$ cat config.mk
export PLATFORM = asap7
export DESIGN_NAME = write_region
export DESIGN_NICKNAME = d
export VERILOG_FILES = /design/src/rtl/pipearch_common_pkg.sv /design/src/rtl/write_region.sv
export SDC_FILE = /design/constraint.sdc
export NUM_CORES = 2
export LEC_CHECK = 0
export BUFFER_PORTS_ARGS = -buffer_cell BUFx2_ASAP7_75t_R
export CORE_UTILIZATION = 31
export CORNER = WC
export DETAILED_ROUTE_END_ITERATION = 16
export GPL_TIMING_DRIVEN = 0
export MAX_ROUTING_LAYER = M5
export SYNTH_ARGS = -nofsm -noshare
export SYNTH_HDL_FRONTEND = slang
export SYNTH_SLANG_ARGS = --single-unit
$ cat constraint.sdc
# times in ps, capacitances in fF
create_clock -name clk -period 1760 [get_ports clk]
set_input_delay 176 -clock clk [delete_from_list [all_inputs] [get_ports clk]]
set_output_delay 176 -clock clk [all_outputs]
set_load 0.5 [all_outputs]
$ cat src/rtl/pipearch_common_pkg.sv
// Shared pipeline-architecture types: write engine states, access properties, fifobram selects.
// Also hosts the configreg decode so read and write engines interpret it identically.
package pipearch_common;

    localparam int LOG2_ACCESS_SIZE = 14;
    localparam int OFFSET_WIDTH     = 14;

    localparam logic [1:0] SEL_BRAM = 2'b01;
    localparam logic [1:0] SEL_FIFO = 2'b10;

    typedef enum logic [1:0] {
        WS_IDLE,
        WS_BRAM_WRITE,
        WS_FIFO_WRITE
    } t_writestate;

    typedef struct packed {
        logic [OFFSET_WIDTH-1:0]     offset;
        logic [LOG2_ACCESS_SIZE-1:0] length;
        logic [15:0]                 iterations;
        logic                        write_bram;
        logic                        write_fifo;
        logic                        keep_count_along_iterations;
    } access_properties;

    function automatic access_properties decode_config(input logic [31:0] cfg,
                                                       input logic [15:0] iters);
        access_properties p;
        p.write_fifo                  = cfg[31];
        p.write_bram                  = cfg[30];
        p.length                      = cfg[29:16];
        p.keep_count_along_iterations = cfg[15];
        p.offset                      = cfg[13:0];
        p.iterations                  = iters;
        return p;
    endfunction

endpackage

$ cat src/rtl/write_region.sv
// Writes a pipeline result stream into a fifobram region, as sequential BRAM lines or FIFO pushes.
// Latency: one cycle from accepted beat to region write. Backpressure: registered in_almostfull, 2-beat slack.
// Beats are never dropped in a write state; beats arriving while idle are discarded and flagged.
module write_region #(
    parameter int DATA_WIDTH       = 512,
    parameter int ADDR_WIDTH       = 14,
    parameter int LOG2_ACCESS_SIZE = 14
) (
    input  logic                  clk,
    input  logic                  reset,
    input  logic                  op_start,
    input  logic [31:0]           configreg,
    input  logic [15:0]           iterations,
    input  logic                  in_valid,
    input  logic [DATA_WIDTH-1:0] in_data,
    output logic                  in_almostfull,
    input  logic                  region_almostfull,
    output logic                  region_we,
    output logic [1:0]            region_wfifobram,
    output logic [ADDR_WIDTH-1:0] region_waddr,
    output logic [DATA_WIDTH-1:0] region_wdata,
    output logic                  busy,
    output logic                  op_done,
    output logic                  overflow
);
    import pipearch_common::t_writestate;
    import pipearch_common::access_properties;
    import pipearch_common::decode_config;
    import pipearch_common::WS_IDLE;
    import pipearch_common::WS_BRAM_WRITE;
    import pipearch_common::WS_FIFO_WRITE;
    import pipearch_common::SEL_BRAM;
    import pipearch_common::SEL_FIFO;

    localparam int REM_WIDTH = LOG2_ACCESS_SIZE + 16;

    t_writestate                 state, state_n;
    access_properties            props;
    logic [ADDR_WIDTH-1:0]       offset_q, offset_n;
    logic [LOG2_ACCESS_SIZE-1:0] length_q, length_n, line_q, line_n;
    logic [15:0]                 iters_q, iters_n, iter_q, iter_n;
    logic                        keep_q, keep_n;
    logic [REM_WIDTH-1:0]        remain_q, remain_n;

    logic                  we_n, done_n, ovf_n, afull_n;
    logic [1:0]            sel_n;
    logic [ADDR_WIDTH-1:0] waddr_n;
    logic [DATA_WIDTH-1:0] wdata_n;
    logic                  last_line, last_iter;
    logic                  unused_cfg;

    assign props      = decode_config(configreg, iterations);
    assign unused_cfg = ^{configreg[14], props.write_bram};
    assign last_line  = (line_q == length_q - 1'b1);
    assign last_iter  = (iter_q == iters_q - 16'd1);
    assign busy       = (state != WS_IDLE);

    always_comb begin
        state_n  = state;
        offset_n = offset_q;
        length_n = length_q;
        iters_n  = iters_q;
        keep_n   = keep_q;
        line_n   = line_q;
        iter_n   = iter_q;
        remain_n = remain_q;
        we_n     = 1'b0;
        sel_n    = 2'b00;
        waddr_n  = region_waddr;
        wdata_n  = region_wdata;
        done_n   = 1'b0;
        ovf_n    = overflow;

        case (state)
            WS_IDLE: begin
                if (op_start) begin
                    offset_n = ADDR_WIDTH'(props.offset);
                    length_n = LOG2_ACCESS_SIZE'(props.length);
                    iters_n  = props.iterations;
                    keep_n   = props.keep_count_along_iterations;
                    line_n   = '0;
                    iter_n   = '0;
                    remain_n = REM_WIDTH'(length_n) * REM_WIDTH'(iters_n);
                    ovf_n    = 1'b0;
                    if (props.length == '0 || props.iterations == '0)
                        done_n = 1'b1;
                    else if (props.write_fifo)
                        state_n = WS_FIFO_WRITE;
                    else
                        state_n = WS_BRAM_WRITE;
                end
                // A beat in the op_start cycle still counts as an idle overflow.
                if (in_valid)
                    ovf_n = 1'b1;
            end
            default: begin
                if (in_valid) begin
                    we_n     = 1'b1;
                    wdata_n  = in_data;
                    remain_n = remain_q - 1'b1;
                    if (state == WS_FIFO_WRITE) begin
                        sel_n = SEL_FIFO;
                    end else begin
                        sel_n   = SEL_BRAM;
                        waddr_n = offset_q + ADDR_WIDTH'(line_q);
                    end
                    if (last_line) begin
                        line_n = '0;
                        iter_n = iter_q + 16'd1;
                        if (last_iter) begin
                            state_n = WS_IDLE;
                            done_n  = 1'b1;
                        end else if (keep_q && state == WS_BRAM_WRITE) begin
                            offset_n = offset_q + ADDR_WIDTH'(length_q);
                        end
                    end else begin
                        line_n = line_q + 1'b1;
                    end
                end
            end
        endcase

        // Evaluated on post-edge counters so the producer's 2 in-flight beats never overshoot.
        afull_n = (state_n == WS_IDLE)
               || (state_n == WS_FIFO_WRITE && region_almostfull)
               || (remain_n <= REM_WIDTH'(2));
    end

    always_ff @(posedge clk or negedge reset) begin
        if (!reset) begin
            state            <= WS_IDLE;
            offset_q         <= '0;
            length_q         <= '0;
            iters_q          <= '0;
            keep_q           <= 1'b0;
            line_q           <= '0;
            iter_q           <= '0;
            remain_q         <= '0;
            region_we        <= 1'b0;
            region_wfifobram <= 2'b00;
            region_waddr     <= '0;
            region_wdata     <= '0;
            op_done          <= 1'b0;
            overflow         <= 1'b0;
            in_almostfull    <= 1'b1;
        end else begin
            state            <= state_n;
            offset_q         <= offset_n;
            length_q         <= length_n;
            iters_q          <= iters_n;
            keep_q           <= keep_n;
            line_q           <= line_n;
            iter_q           <= iter_n;
            remain_q         <= remain_n;
            region_we        <= we_n;
            region_wfifobram <= sel_n;
            region_waddr     <= waddr_n;
            region_wdata     <= wdata_n;
            op_done          <= done_n;
            overflow         <= ovf_n;
            in_almostfull    <= afull_n;
        end
    end

endmodule

$ cat asap7_excerpts/config.mk
# From asap7/config.mk (excerpt)
# A value set with ?= is a default, which the design's own settings replace.
export DONT_USE_CELLS          = *x1p*_ASAP7* *xp*_ASAP7*
export DONT_USE_CELLS          += SDF* ICG*
export PLACE_DENSITY ?= 0.60
export MIN_ROUTING_LAYER       ?= M2
export MIN_CLK_ROUTING_LAYER   ?= M4
export MAX_ROUTING_LAYER       ?= M7
$ cat asap7_excerpts/tech.lef
# From asap7/lef/asap7_tech_1x_201209.lef (excerpt)
LAYER M2
  TYPE ROUTING ;
  DIRECTION HORIZONTAL ;
  WIDTH 0.018 ;
  PITCH 0.045 0.036 ;
END M2
LAYER M3
  TYPE ROUTING ;
  DIRECTION VERTICAL ;
  PITCH 0.036 ;
  WIDTH 0.018 ;
END M3
LAYER M4
  TYPE ROUTING ;
  DIRECTION HORIZONTAL ;
  PITCH 0.048 ;
  WIDTH 0.024 ;
END M4
LAYER M5
  TYPE ROUTING ;
  DIRECTION VERTICAL ;
  PITCH 0.048 ;
  WIDTH 0.024 ;
END M5
LAYER M6
  TYPE ROUTING ;
  DIRECTION HORIZONTAL ;
  PITCH 0.064 ;
  WIDTH 0.032 ;
END M6
LAYER M7
  TYPE ROUTING ;
  DIRECTION VERTICAL ;
  PITCH 0.064 ;
  WIDTH 0.032 ;
  TYPE ROUTING ;
  DIRECTION VERTICAL ;
END M7
# From asap7/lef/asap7sc7p5t_28_R_1x_220121a.lef (excerpt)
SITE asap7sc7p5t
  CLASS CORE ;
  SIZE 0.054 BY 0.270 ;
END asap7sc7p5t
$ cat asap7_excerpts/setRC.tcl
# From asap7/setRC.tcl (excerpt)
# Resistance in kohm and capacitance in fF, per um of wire. Final timing uses extracted values instead.
set_layer_rc -layer M2 -resistance 4.62311E-02 -capacitance 1.84542E-01
set_layer_rc -layer M3 -resistance 3.63251E-02 -capacitance 1.53955E-01
set_layer_rc -layer M4 -resistance 2.03083E-02 -capacitance 1.89434E-01
set_layer_rc -layer M5 -resistance 1.93005E-02 -capacitance 1.71593E-01
set_layer_rc -layer M6 -resistance 1.18619E-02 -capacitance 1.76146E-01
set_layer_rc -layer M7 -resistance 1.25311E-02 -capacitance 1.47030E-01
set_wire_rc -signal -resistance 3.23151E-02 -capacitance 1.73323E-01
set_wire_rc -clock -resistance 5.13971E-02 -capacitance 1.44549E-01
$ cat asap7_excerpts/cells.lib
/* An excerpt, not the whole library; the values are those that the flow read. Cells: for some kinds
   of gate, the type with the most instances after synthesis. It also covers part of the worst setup
   path after layout. Some of that path's arcs have their delay table, with only the index points
   near the path's slews and loads. Where several tables fit an arc's edges, the slowest sets its
   delay; tables that set no delay on this path are left out. Units and nominal conditions, the same
   in each file, are given once. Everything else is left out. */
/* asap7/lib/NLDM/asap7sc7p5t_AO_RVT_SS_nldm_211120.lib.gz */
library (asap7sc7p5t_AO_RVT_SS_nldm_211120) {
  delay_model : table_lookup;
  capacitive_load_unit (1,ff);
  leakage_power_unit : "1pW";
  time_unit : "1ps";
  voltage_unit : "1V";
  input_threshold_pct_fall : 50;
  input_threshold_pct_rise : 50;
  nom_temperature : 100;
  nom_voltage : 0.63;
  output_threshold_pct_fall : 50;
  output_threshold_pct_rise : 50;
  slew_lower_threshold_pct_fall : 10;
  slew_lower_threshold_pct_rise : 10;
  slew_upper_threshold_pct_fall : 90;
  slew_upper_threshold_pct_rise : 90;
  operating_conditions (PVT_0P63V_100C) {
    process : 1;
    temperature : 100;
    voltage : 0.63;
  }
  lu_table_template (delay_template_7x7_x1) {
    variable_1 : input_net_transition;
    variable_2 : total_output_net_capacitance;
  }
  cell (AO21x1_ASAP7_75t_R) {
    area : 0.08748;
    leakage_power () {
      value : 1595.57;
    }
    pin (Y) {
      direction : output;
      function : "(A1 * A2) + (B)";
    }
    pin (A1) {
      direction : input;
      capacitance : 0.514506;
    }
    pin (A2) {
      direction : input;
      capacitance : 0.528252;
    }
    pin (B) {
      direction : input;
      capacitance : 0.529141;
    }
  }
  cell (AO32x2_ASAP7_75t_R) {
    area : 0.13122;
    pin (Y) {
      direction : output;
      function : "(A1 * A2 * A3) + (B1 * B2)";
      timing () {
        related_pin : "B2";
        timing_sense : positive_unate;
        timing_type : combinational;
        when : "(A1 * A2 * !A3 * B1)";
        cell_rise (delay_template_7x7_x1) {
          index_1 ("10, 20");
          index_2 ("1.44, 2.88, 5.76, 11.52");
          values ( \
            "41.4975, 48.4143, 59.7688, 79.5962", \
            "44.0353, 50.9447, 62.3335, 82.1588" \
          );
        }
      }
    }
    pin (A1) {
      direction : input;
      capacitance : 0.473206;
    }
    pin (A2) {
      direction : input;
      capacitance : 0.383305;
    }
    pin (A3) {
      direction : input;
      capacitance : 0.430545;
    }
    pin (B1) {
      direction : input;
      capacitance : 0.416971;
    }
    pin (B2) {
      direction : input;
      capacitance : 0.37331;
    }
  }
}
/* asap7/lib/NLDM/asap7sc7p5t_INVBUF_RVT_SS_nldm_220122.lib.gz */
library (asap7sc7p5t_INVBUF_RVT_SS_nldm_211120) {
  lu_table_template (delay_template_7x7_x1) {
    variable_1 : input_net_transition;
    variable_2 : total_output_net_capacitance;
  }
  cell (BUFx3_ASAP7_75t_R) {
    area : 0.08748;
    pin (Y) {
      direction : output;
      function : "A";
      timing () {
        related_pin : "A";
        timing_sense : positive_unate;
        timing_type : combinational;
        cell_fall (delay_template_7x7_x1) {
          index_1 ("10, 20, 40");
          index_2 ("1.44, 2.88, 5.76");
          values ( \
            "26.432, 29.8185, 35.4588", \
            "30.0864, 33.4763, 39.1304", \
            "37.0392, 40.4033, 46.0787" \
          );
        }
      }
    }
    pin (A) {
      direction : input;
      capacitance : 0.587707;
    }
  }
  cell (INVx1_ASAP7_75t_R) {
    area : 0.04374;
    leakage_power () {
      value : 707.158;
    }
    pin (Y) {
      direction : output;
      function : "!A";
      timing () {
        related_pin : "A";
        timing_sense : negative_unate;
        timing_type : combinational;
        cell_rise (delay_template_7x7_x1) {
          index_1 ("40, 80");
          index_2 ("1.44, 2.88");
          values ( \
            "26.8262, 36.9058", \
            "36.0015, 49.924" \
          );
        }
      }
    }
    pin (A) {
      direction : input;
      capacitance : 0.578766;
    }
  }
}
/* asap7/lib/NLDM/asap7sc7p5t_OA_RVT_SS_nldm_211120.lib.gz */
library (asap7sc7p5t_OA_RVT_SS_nldm_211120) {
  lu_table_template (delay_template_7x7_x1) {
    variable_1 : input_net_transition;
    variable_2 : total_output_net_capacitance;
  }
  cell (OA21x2_ASAP7_75t_R) {
    area : 0.10206;
    pin (Y) {
      direction : output;
      function : "(A1 * B) + (A2 * B)";
      timing () {
        related_pin : "A1";
        timing_sense : positive_unate;
        timing_type : combinational;
        cell_rise (delay_template_7x7_x1) {
          index_1 ("20, 40, 80");
          index_2 ("1.44, 2.88");
          values ( \
            "35.1807, 40.9632", \
            "41.7221, 47.4843", \
            "52.1148, 57.9889" \
          );
        }
      }
    }
    pin (A1) {
      direction : input;
      capacitance : 0.513005;
    }
    pin (A2) {
      direction : input;
      capacitance : 0.542924;
    }
    pin (B) {
      direction : input;
      capacitance : 0.531608;
    }
  }
}
/* asap7/lib/NLDM/asap7sc7p5t_SEQ_RVT_SS_nldm_220123.lib */
library (asap7sc7p5t_SEQ_RVT_SS_nldm_220123) {
  cell (DFFASRHQNx1_ASAP7_75t_R) {
    area : 0.37908;
    leakage_power () {
      value : 4004.39;
    }
    pin (QN) {
      direction : output;
      function : "IQN";
    }
    pin (CLK) {
      direction : input;
      capacitance : 0.433982;
    }
    pin (D) {
      direction : input;
      capacitance : 0.527811;
    }
    pin (RESETN) {
      direction : input;
      capacitance : 0.704025;
    }
    pin (SETN) {
      direction : input;
      capacitance : 1.02641;
    }
    ff (IQN,IQNN) {
      clear : "!SETN";
      clocked_on : "CLK";
      next_state : "!D";
      preset : "!RESETN";
    }
  }
}
/* asap7/lib/NLDM/asap7sc7p5t_SIMPLE_RVT_SS_nldm_211120.lib.gz */
library (asap7sc7p5t_SIMPLE_RVT_SS_nldm_211120) {
  lu_table_template (delay_template_7x7_x1) {
    variable_1 : input_net_transition;
    variable_2 : total_output_net_capacitance;
  }
  cell (AND3x1_ASAP7_75t_R) {
    area : 0.08748;
    leakage_power () {
      value : 1507.8;
    }
    pin (Y) {
      direction : output;
      function : "(A * B * C)";
    }
    pin (A) {
      direction : input;
      capacitance : 0.548668;
    }
    pin (B) {
      direction : input;
      capacitance : 0.511133;
    }
    pin (C) {
      direction : input;
      capacitance : 0.510343;
    }
  }
  cell (AND4x1_ASAP7_75t_R) {
    area : 0.10206;
    pin (Y) {
      direction : output;
      function : "(A * B * C * D)";
      timing () {
        related_pin : "D";
        timing_sense : positive_unate;
        timing_type : combinational;
        cell_rise (delay_template_7x7_x1) {
          index_1 ("20, 40, 80");
          index_2 ("0.72, 1.44, 2.88");
          values ( \
            "46.4281, 52.9465, 63.9305", \
            "49.7909, 56.275, 67.2258", \
            "55.1889, 61.8948, 73.0476" \
          );
        }
      }
    }
    pin (A) {
      direction : input;
      capacitance : 0.553061;
    }
    pin (B) {
      direction : input;
      capacitance : 0.510941;
    }
    pin (C) {
      direction : input;
      capacitance : 0.507309;
    }
    pin (D) {
      direction : input;
      capacitance : 0.526481;
    }
  }
  cell (FAx1_ASAP7_75t_R) {
    area : 0.20412;
    pin (CON) {
      direction : output;
      function : "(!A * !B) + (!A * !CI) + (!B * !CI)";
    }
    pin (SN) {
      direction : output;
      function : "(A * B * !CI) + (A * !B * CI) + (!A * B * CI) + (!A * !B * !CI)";
      timing () {
        related_pin : "CI";
        timing_sense : non_unate;
        timing_type : combinational;
        cell_fall (delay_template_7x7_x1) {
          index_1 ("10, 20, 40");
          index_2 ("1.44, 2.88");
          values ( \
            "79.6795, 123.472", \
            "82.4697, 126.206", \
            "87.9102, 131.954" \
          );
        }
      }
    }
    pin (A) {
      direction : input;
      capacitance : 1.68142;
    }
    pin (B) {
      direction : input;
      capacitance : 1.83977;
    }
    pin (CI) {
      direction : input;
      capacitance : 1.3961;
    }
  }
  cell (XOR2x2_ASAP7_75t_R) {
    area : 0.16038;
    pin (Y) {
      direction : output;
      function : "(A * !B) + (!A * B)";
      timing () {
        related_pin : "B";
        timing_sense : negative_unate;
        timing_type : combinational;
        when : "A";
        cell_rise (delay_template_7x7_x1) {
          index_1 ("40, 80, 160");
          index_2 ("1.44, 2.88");
          values ( \
            "59.9333, 65.8999", \
            "69.838, 75.7896", \
            "83.8464, 89.8655" \
          );
        }
      }
    }
    pin (A) {
      direction : input;
      capacitance : 0.847255;
    }
    pin (B) {
      direction : input;
      capacitance : 0.901156;
    }
  }
}
; ---- Use of the excerpt's cells after synthesis
[synth_cells_by_type]
columns = cell, count, area_um2
row1 = INVx1, 897, 39.235
row2 = DFFASRHQNx1, 639, 242.232
row3 = AO21x1, 627, 54.850
row4 = AND3x1, 588, 51.438
row5 = FAx1, 168, 34.292
row6 = XOR2x2, 67, 10.745
row7 = OA21x2, 60, 6.124
row8 = AND4x1, 27, 2.756
row9 = BUFx3, 17, 1.487
row10 = AO32x2, 1, 0.131
row11 = types not in the excerpt (41), 1132, 113.695
row12 = all cells, 4223, 556.985

; ---- Cell delays on the worst setup path of the routed design
; With extracted wires. A load is pins plus wire; the timer also models wire resistance, so a delay can differ from the table's value at that load.
[layout_path_start]
path_kind = in2reg
port_arrival_ps = 176.0
[layout_path_arcs]
columns = cell, arc, edge_in_out, wire_delay_in_ps, input_transition_ps, output_load_fF, cell_delay_ps, t_out_ps
row1 = BUFx2, A->Y, rise->rise, 0.1, 0.2, 3.93, 30.9, 206.9
row2 = BUFx2, A->Y, rise->rise, 1.3, 35.4, 11.29, 66.8, 275.0
row3 = BUFx2, A->Y, rise->rise, 3.3, 90.4, 7.75, 69.7, 348.1
row4 = AND2x2, B->Y, rise->rise, 2.0, 64.2, 2.02, 47.0, 397.0
row5 = FAx1, B->SN, rise->fall, 0.1, 23.9, 0.82, 65.1, 462.2
row6 = INVx1, A->Y, fall->rise, 0.1, 46.0, 1.55, 29.0, 491.3
row7 = FAx1, CI->SN, rise->fall, 0.1, 34.4, 2.21, 109.2, 600.6
row8 = XOR2x2, B->Y, fall->rise, 0.3, 109.7, 2.07, 77.6, 678.5
row9 = FAx1, B->SN, rise->fall, 0.2, 26.7, 0.70, 62.3, 741.0
row10 = INVx1, A->Y, fall->rise, 0.1, 41.0, 1.97, 30.8, 771.9
row11 = FAx1, B->SN, rise->fall, 0.1, 38.5, 0.73, 66.4, 838.4
row12 = INVx1, A->Y, fall->rise, 0.0, 41.9, 2.09, 31.8, 870.3
row13 = [... 2 more ...], --, --, --, --, --, --, --
row14 = AND4x1, B->Y, rise->rise, 0.1, 33.3, 1.21, 52.1, 1152.5
row15 = AND3x1, C->Y, rise->rise, 0.1, 29.6, 0.48, 37.3, 1189.8
row16 = AO32x2, B2->Y, rise->rise, 0.0, 17.1, 3.06, 50.8, 1240.7
row17 = OA21x2, A1->Y, rise->rise, 0.4, 35.5, 2.82, 45.6, 1286.7
row18 = XOR2x2, B->Y, rise->fall, 0.2, 28.9, 1.09, 44.1, 1331.1
row19 = AO21x1, A2->Y, fall->fall, 0.1, 16.7, 0.64, 31.3, 1362.5
row20 = BUFx3, A->Y, fall->fall, 0.0, 15.4, 1.56, 28.6, 1391.1
row21 = AOI211x1, B->Y, fall->rise, 0.1, 12.9, 0.92, 23.1, 1414.3
row22 = AND5x1, E->Y, rise->rise, 0.1, 39.4, 1.45, 69.7, 1484.2
row23 = AND4x1, D->Y, rise->rise, 0.2, 34.8, 0.96, 51.0, 1535.4
row24 = AND5x1, C->Y, rise->rise, 0.1, 26.2, 1.34, 65.0, 1600.6
row25 = AO31x2, A2->Y, rise->rise, 0.2, 33.1, 1.53, 37.5, 1638.3
[layout_path_end]
t_arrival_ps = 1638.7
required_time_ps = 1862.2
path_slack_ps = 223.5

==> results.toml <==
[timing]
setup_viol = 0
rsz0062_at_grt = "false"
setup_slack_ps = 224
finalHoldViolCount = 0
period_needed_ps = 1536
worstMarginPinSlew_ps = 251
slew_headroom = 0.217
finalCritPeriodShare = 0.873
drv_slew = 0
fin_skew_ps = 17.6
fmax_mhz = 651

[cells_and_area]
fill_cells = 9143
final_nets = 6728
drive_above_1_share = 0.344
design_area_um2 = 697
syn_to_final_growth_pct = 25.1
num_antenna_cells = 0
layout_commonest_cell = "BUFx2"
fin_cells = 6416
most-common-layout-cells = "1347 x BUFx2, 897 x INVx1, 639 x DFFASRHQNx1, 639 x TIEHIx1, 627 x AO21x1"

[worst_setup_path]
path_class = "input port to flop"
rr_endpoint = "offset_q[13]"
reg2reg_depth = 20
r2r-start = "length_q[1]"
crit_fanout = 10
worstPathRequired_ps = 1862
reg2reg_slack_ps = 833
startpoint_type = "input port"
crit_path_end_kind = "flop"
arrival_ps = 1639

[power_and_ir_drop]
p_leak_nw = 6810
p_per_area_nw_per_um2 = 1950
vdd_drop_max_mv = 2.31

[routing]
postRouteAntennaNets = 0
wl_m4_mm = 3.17
wl_m2_mm = 7.05
vias = 47200
vias_per_cell = 7.36
drc = 0
postRouteWirelength_mm = 21.5
routedWlPerCell_um = 3.36
highest_layer = "M5"
drt_iter0_markers = 1149
route.m3.wl_mm = 9.89
drt-pass1-iter-count = 4

[synthesis]
synth_top_area_frac = 0.435
syn_area_um2 = 557
synth_seq_cells = 639
syn_avg_cell_area_um2 = 0.132
netlist_instances = 4223
yosysWarnings = 1
synthFlopType = "DFFASRHQNx1"
yosysSeqAreaShare = 0.435
yosys-top-cells-area = "DFFASRHQNx1 43%, AO21x1 9.8%, AND3x1 9.2%, INVx1 7.0%, FAx1 6.2%"
async_reset_ff_frac = 1.00
ys_types = 51
yosysTopAreaCell = "DFFASRHQNx1"

[clock_network]
cts_tree = "built"
cts_htree_levels = 2
clock_sinks = 639
cts_root_buf = "BUFx8"
cts_setup_buffers = 0
clk_latency_ps = 145
clk_pin_slew_worst_paths_ps = 24
post_cts_resized = 0
clk_path_buf_depth = 3
cts_buffers = 39
holdBufCountCts = 0

[grt]
grt_pass1_wl_mm = 29.1
grt_max_degree = 71
grt.overflow.total = 0
grt_pass1_vias = 39800
track_usage = 0.163

[placement]
dp_cells = 6345
routabilityCongestion = 0.708
post-dp-hpwl_mm = 17.9
numPortBuffers = 1083
dp_slack_ps = 84.9
placed_area_um2 = 680

[die]
start_util = 0.312
die_w_um = 44.4
ios = 1098
die-area_um2 = 1970
die_y_um = 44.4
row_count = 156
core_area_um2 = 1780

[status]
status = "completed"

[job]
maxCapViolations = 0

[min_path]
hold_class = "input port to asynchronous set/reset pin"
## through the flow
stage / hold WS [ps] / power, mW / util / setup TNS, ps
3_5_place_dp: 84.8 / 1.09 / 0.381 / 0
3_3_place_gp: 83.4 / 1.09 / 0.379 / -346416
5_1_grt: 11.6 / 1.41 / 0.391 / 0
6_report: 33.4 / 1.36 / 0.391 / 0
4_1_cts: 16.4 / 1.36 / 0.391 / 0
2_1_floorplan: 80.7 / 0.953 / - / 0
## power by group
| part | internal, mW | total (mW) | switching, mW |
|---|---|---|---|
| Combinational | 0.370 | 0.765 | 0.390 |
| Clock | 0.140 | 0.271 | 0.131 |
| Sequential | 0.305 | 0.321 | 0.0140 |
| Total | 0.815 | 1.36 | 0.535 |
## layer usage
metal / vias up / global-route usage
M5: 0 / 0.0422
M4: 799 / 0.0519
M1: 15900 / -
M2: 26700 / 0.275
M6: 0 / -
M3: 3829 / 0.249
M7: - / -
## sequential cells by signal, summed over array words and instances, names as in the netlist, 2 cells and up
register	count
state	2
line_q	14
region_wdata	512
region_wfifobram	2
remain_q	30
region_waddr	14
offset_q	14
iter_q	16
length_q	14
iters_q	16
## cell families (layout without fill, tap and decap cells)
group	Yosys count	in the layout	synth area share
flip-flops	639	639	0.435
adder cells (fa/ha/maj)	224	224	0.0748
other	1	639	0.0000785
AO/OA/AOI/OAI	827	827	0.142
AND/OR/NAND/NOR	1176	1176	0.189
XOR/XNOR	170	170	0.0492
buffers and inverters	1186	2350	0.110
## final cells by class
class | count | area (µm²) | share of cell area
tie cells | 639 | 27.9 | 0.0401
inverters | 900 | 39.5 | 0.0566
repair buffers | 1093 | 83.4 | 0.120
plain buffers | 286 | 21.6 | 0.0310
multi-input cells | 2397 | 254 | 0.364
well taps | 391 | 11.4 | 0.0164
clock inverters | 17 | 2.64 | 0.00379
clock buffers | 54 | 14.4 | 0.0207
flip-flops and latches | 639 | 242 | 0.348
## synthesized netlist by cell type (all sizes together), types with 2 or more instances
master       n
NAND2       79
OA21        60
NOR2        78
OA22         2
AO221       10
OA33         3
XNOR2      103
OR2         38
OR3         58
DFFASRHQN  639
AOI221       3
AOI211       5
AND5        14
INV        900
AO21       627
AO31         4
OA211       20
NOR3         4
FA         168
OR4         13
MAJ         56
AO22        10
AND4        29
XOR2        67
AOI22        2
OAI21       30
AO32         6
BUF        286
OR5          4
NAND3        7
OAI22        9
AND2       262
AND3       590
AOI21       35
## worst max path at each step
stage | startpoint | to | slack, ps | cells past startpoint
floorplan | iterations[3] | in_almostfull | 302 | 25
global placement | reset | in_almostfull | -1132 | 1
detailed placement | configreg[21] | in_almostfull | 85 | 26
CTS | configreg[21] | in_almostfull | 242 | 26
global route | configreg[21] | in_almostfull | 180 | 26
finish | configreg[21] | in_almostfull | 224 | 26
## worst max-delay path, cell delays in order
cell and delay, ps:
BUFx2 31, BUFx2 67, BUFx2 70, AND2x2 47
FAx1 65, INVx1 29, FAx1 109, XOR2x2 78
FAx1 62, INVx1 31, FAx1 66, INVx1 32
FAx1 144, XOR2x2 86, AND4x1 52, AND3x1 37
AO32x2 51, OA21x2 46, XOR2x2 44, AO21x1 31
BUFx3 29, AOI211x1 23, AND5x1 70, AND4x1 51
AND5x1 65, AO31x2 38
No activity file was read; power rests on OpenSTA's default activity.
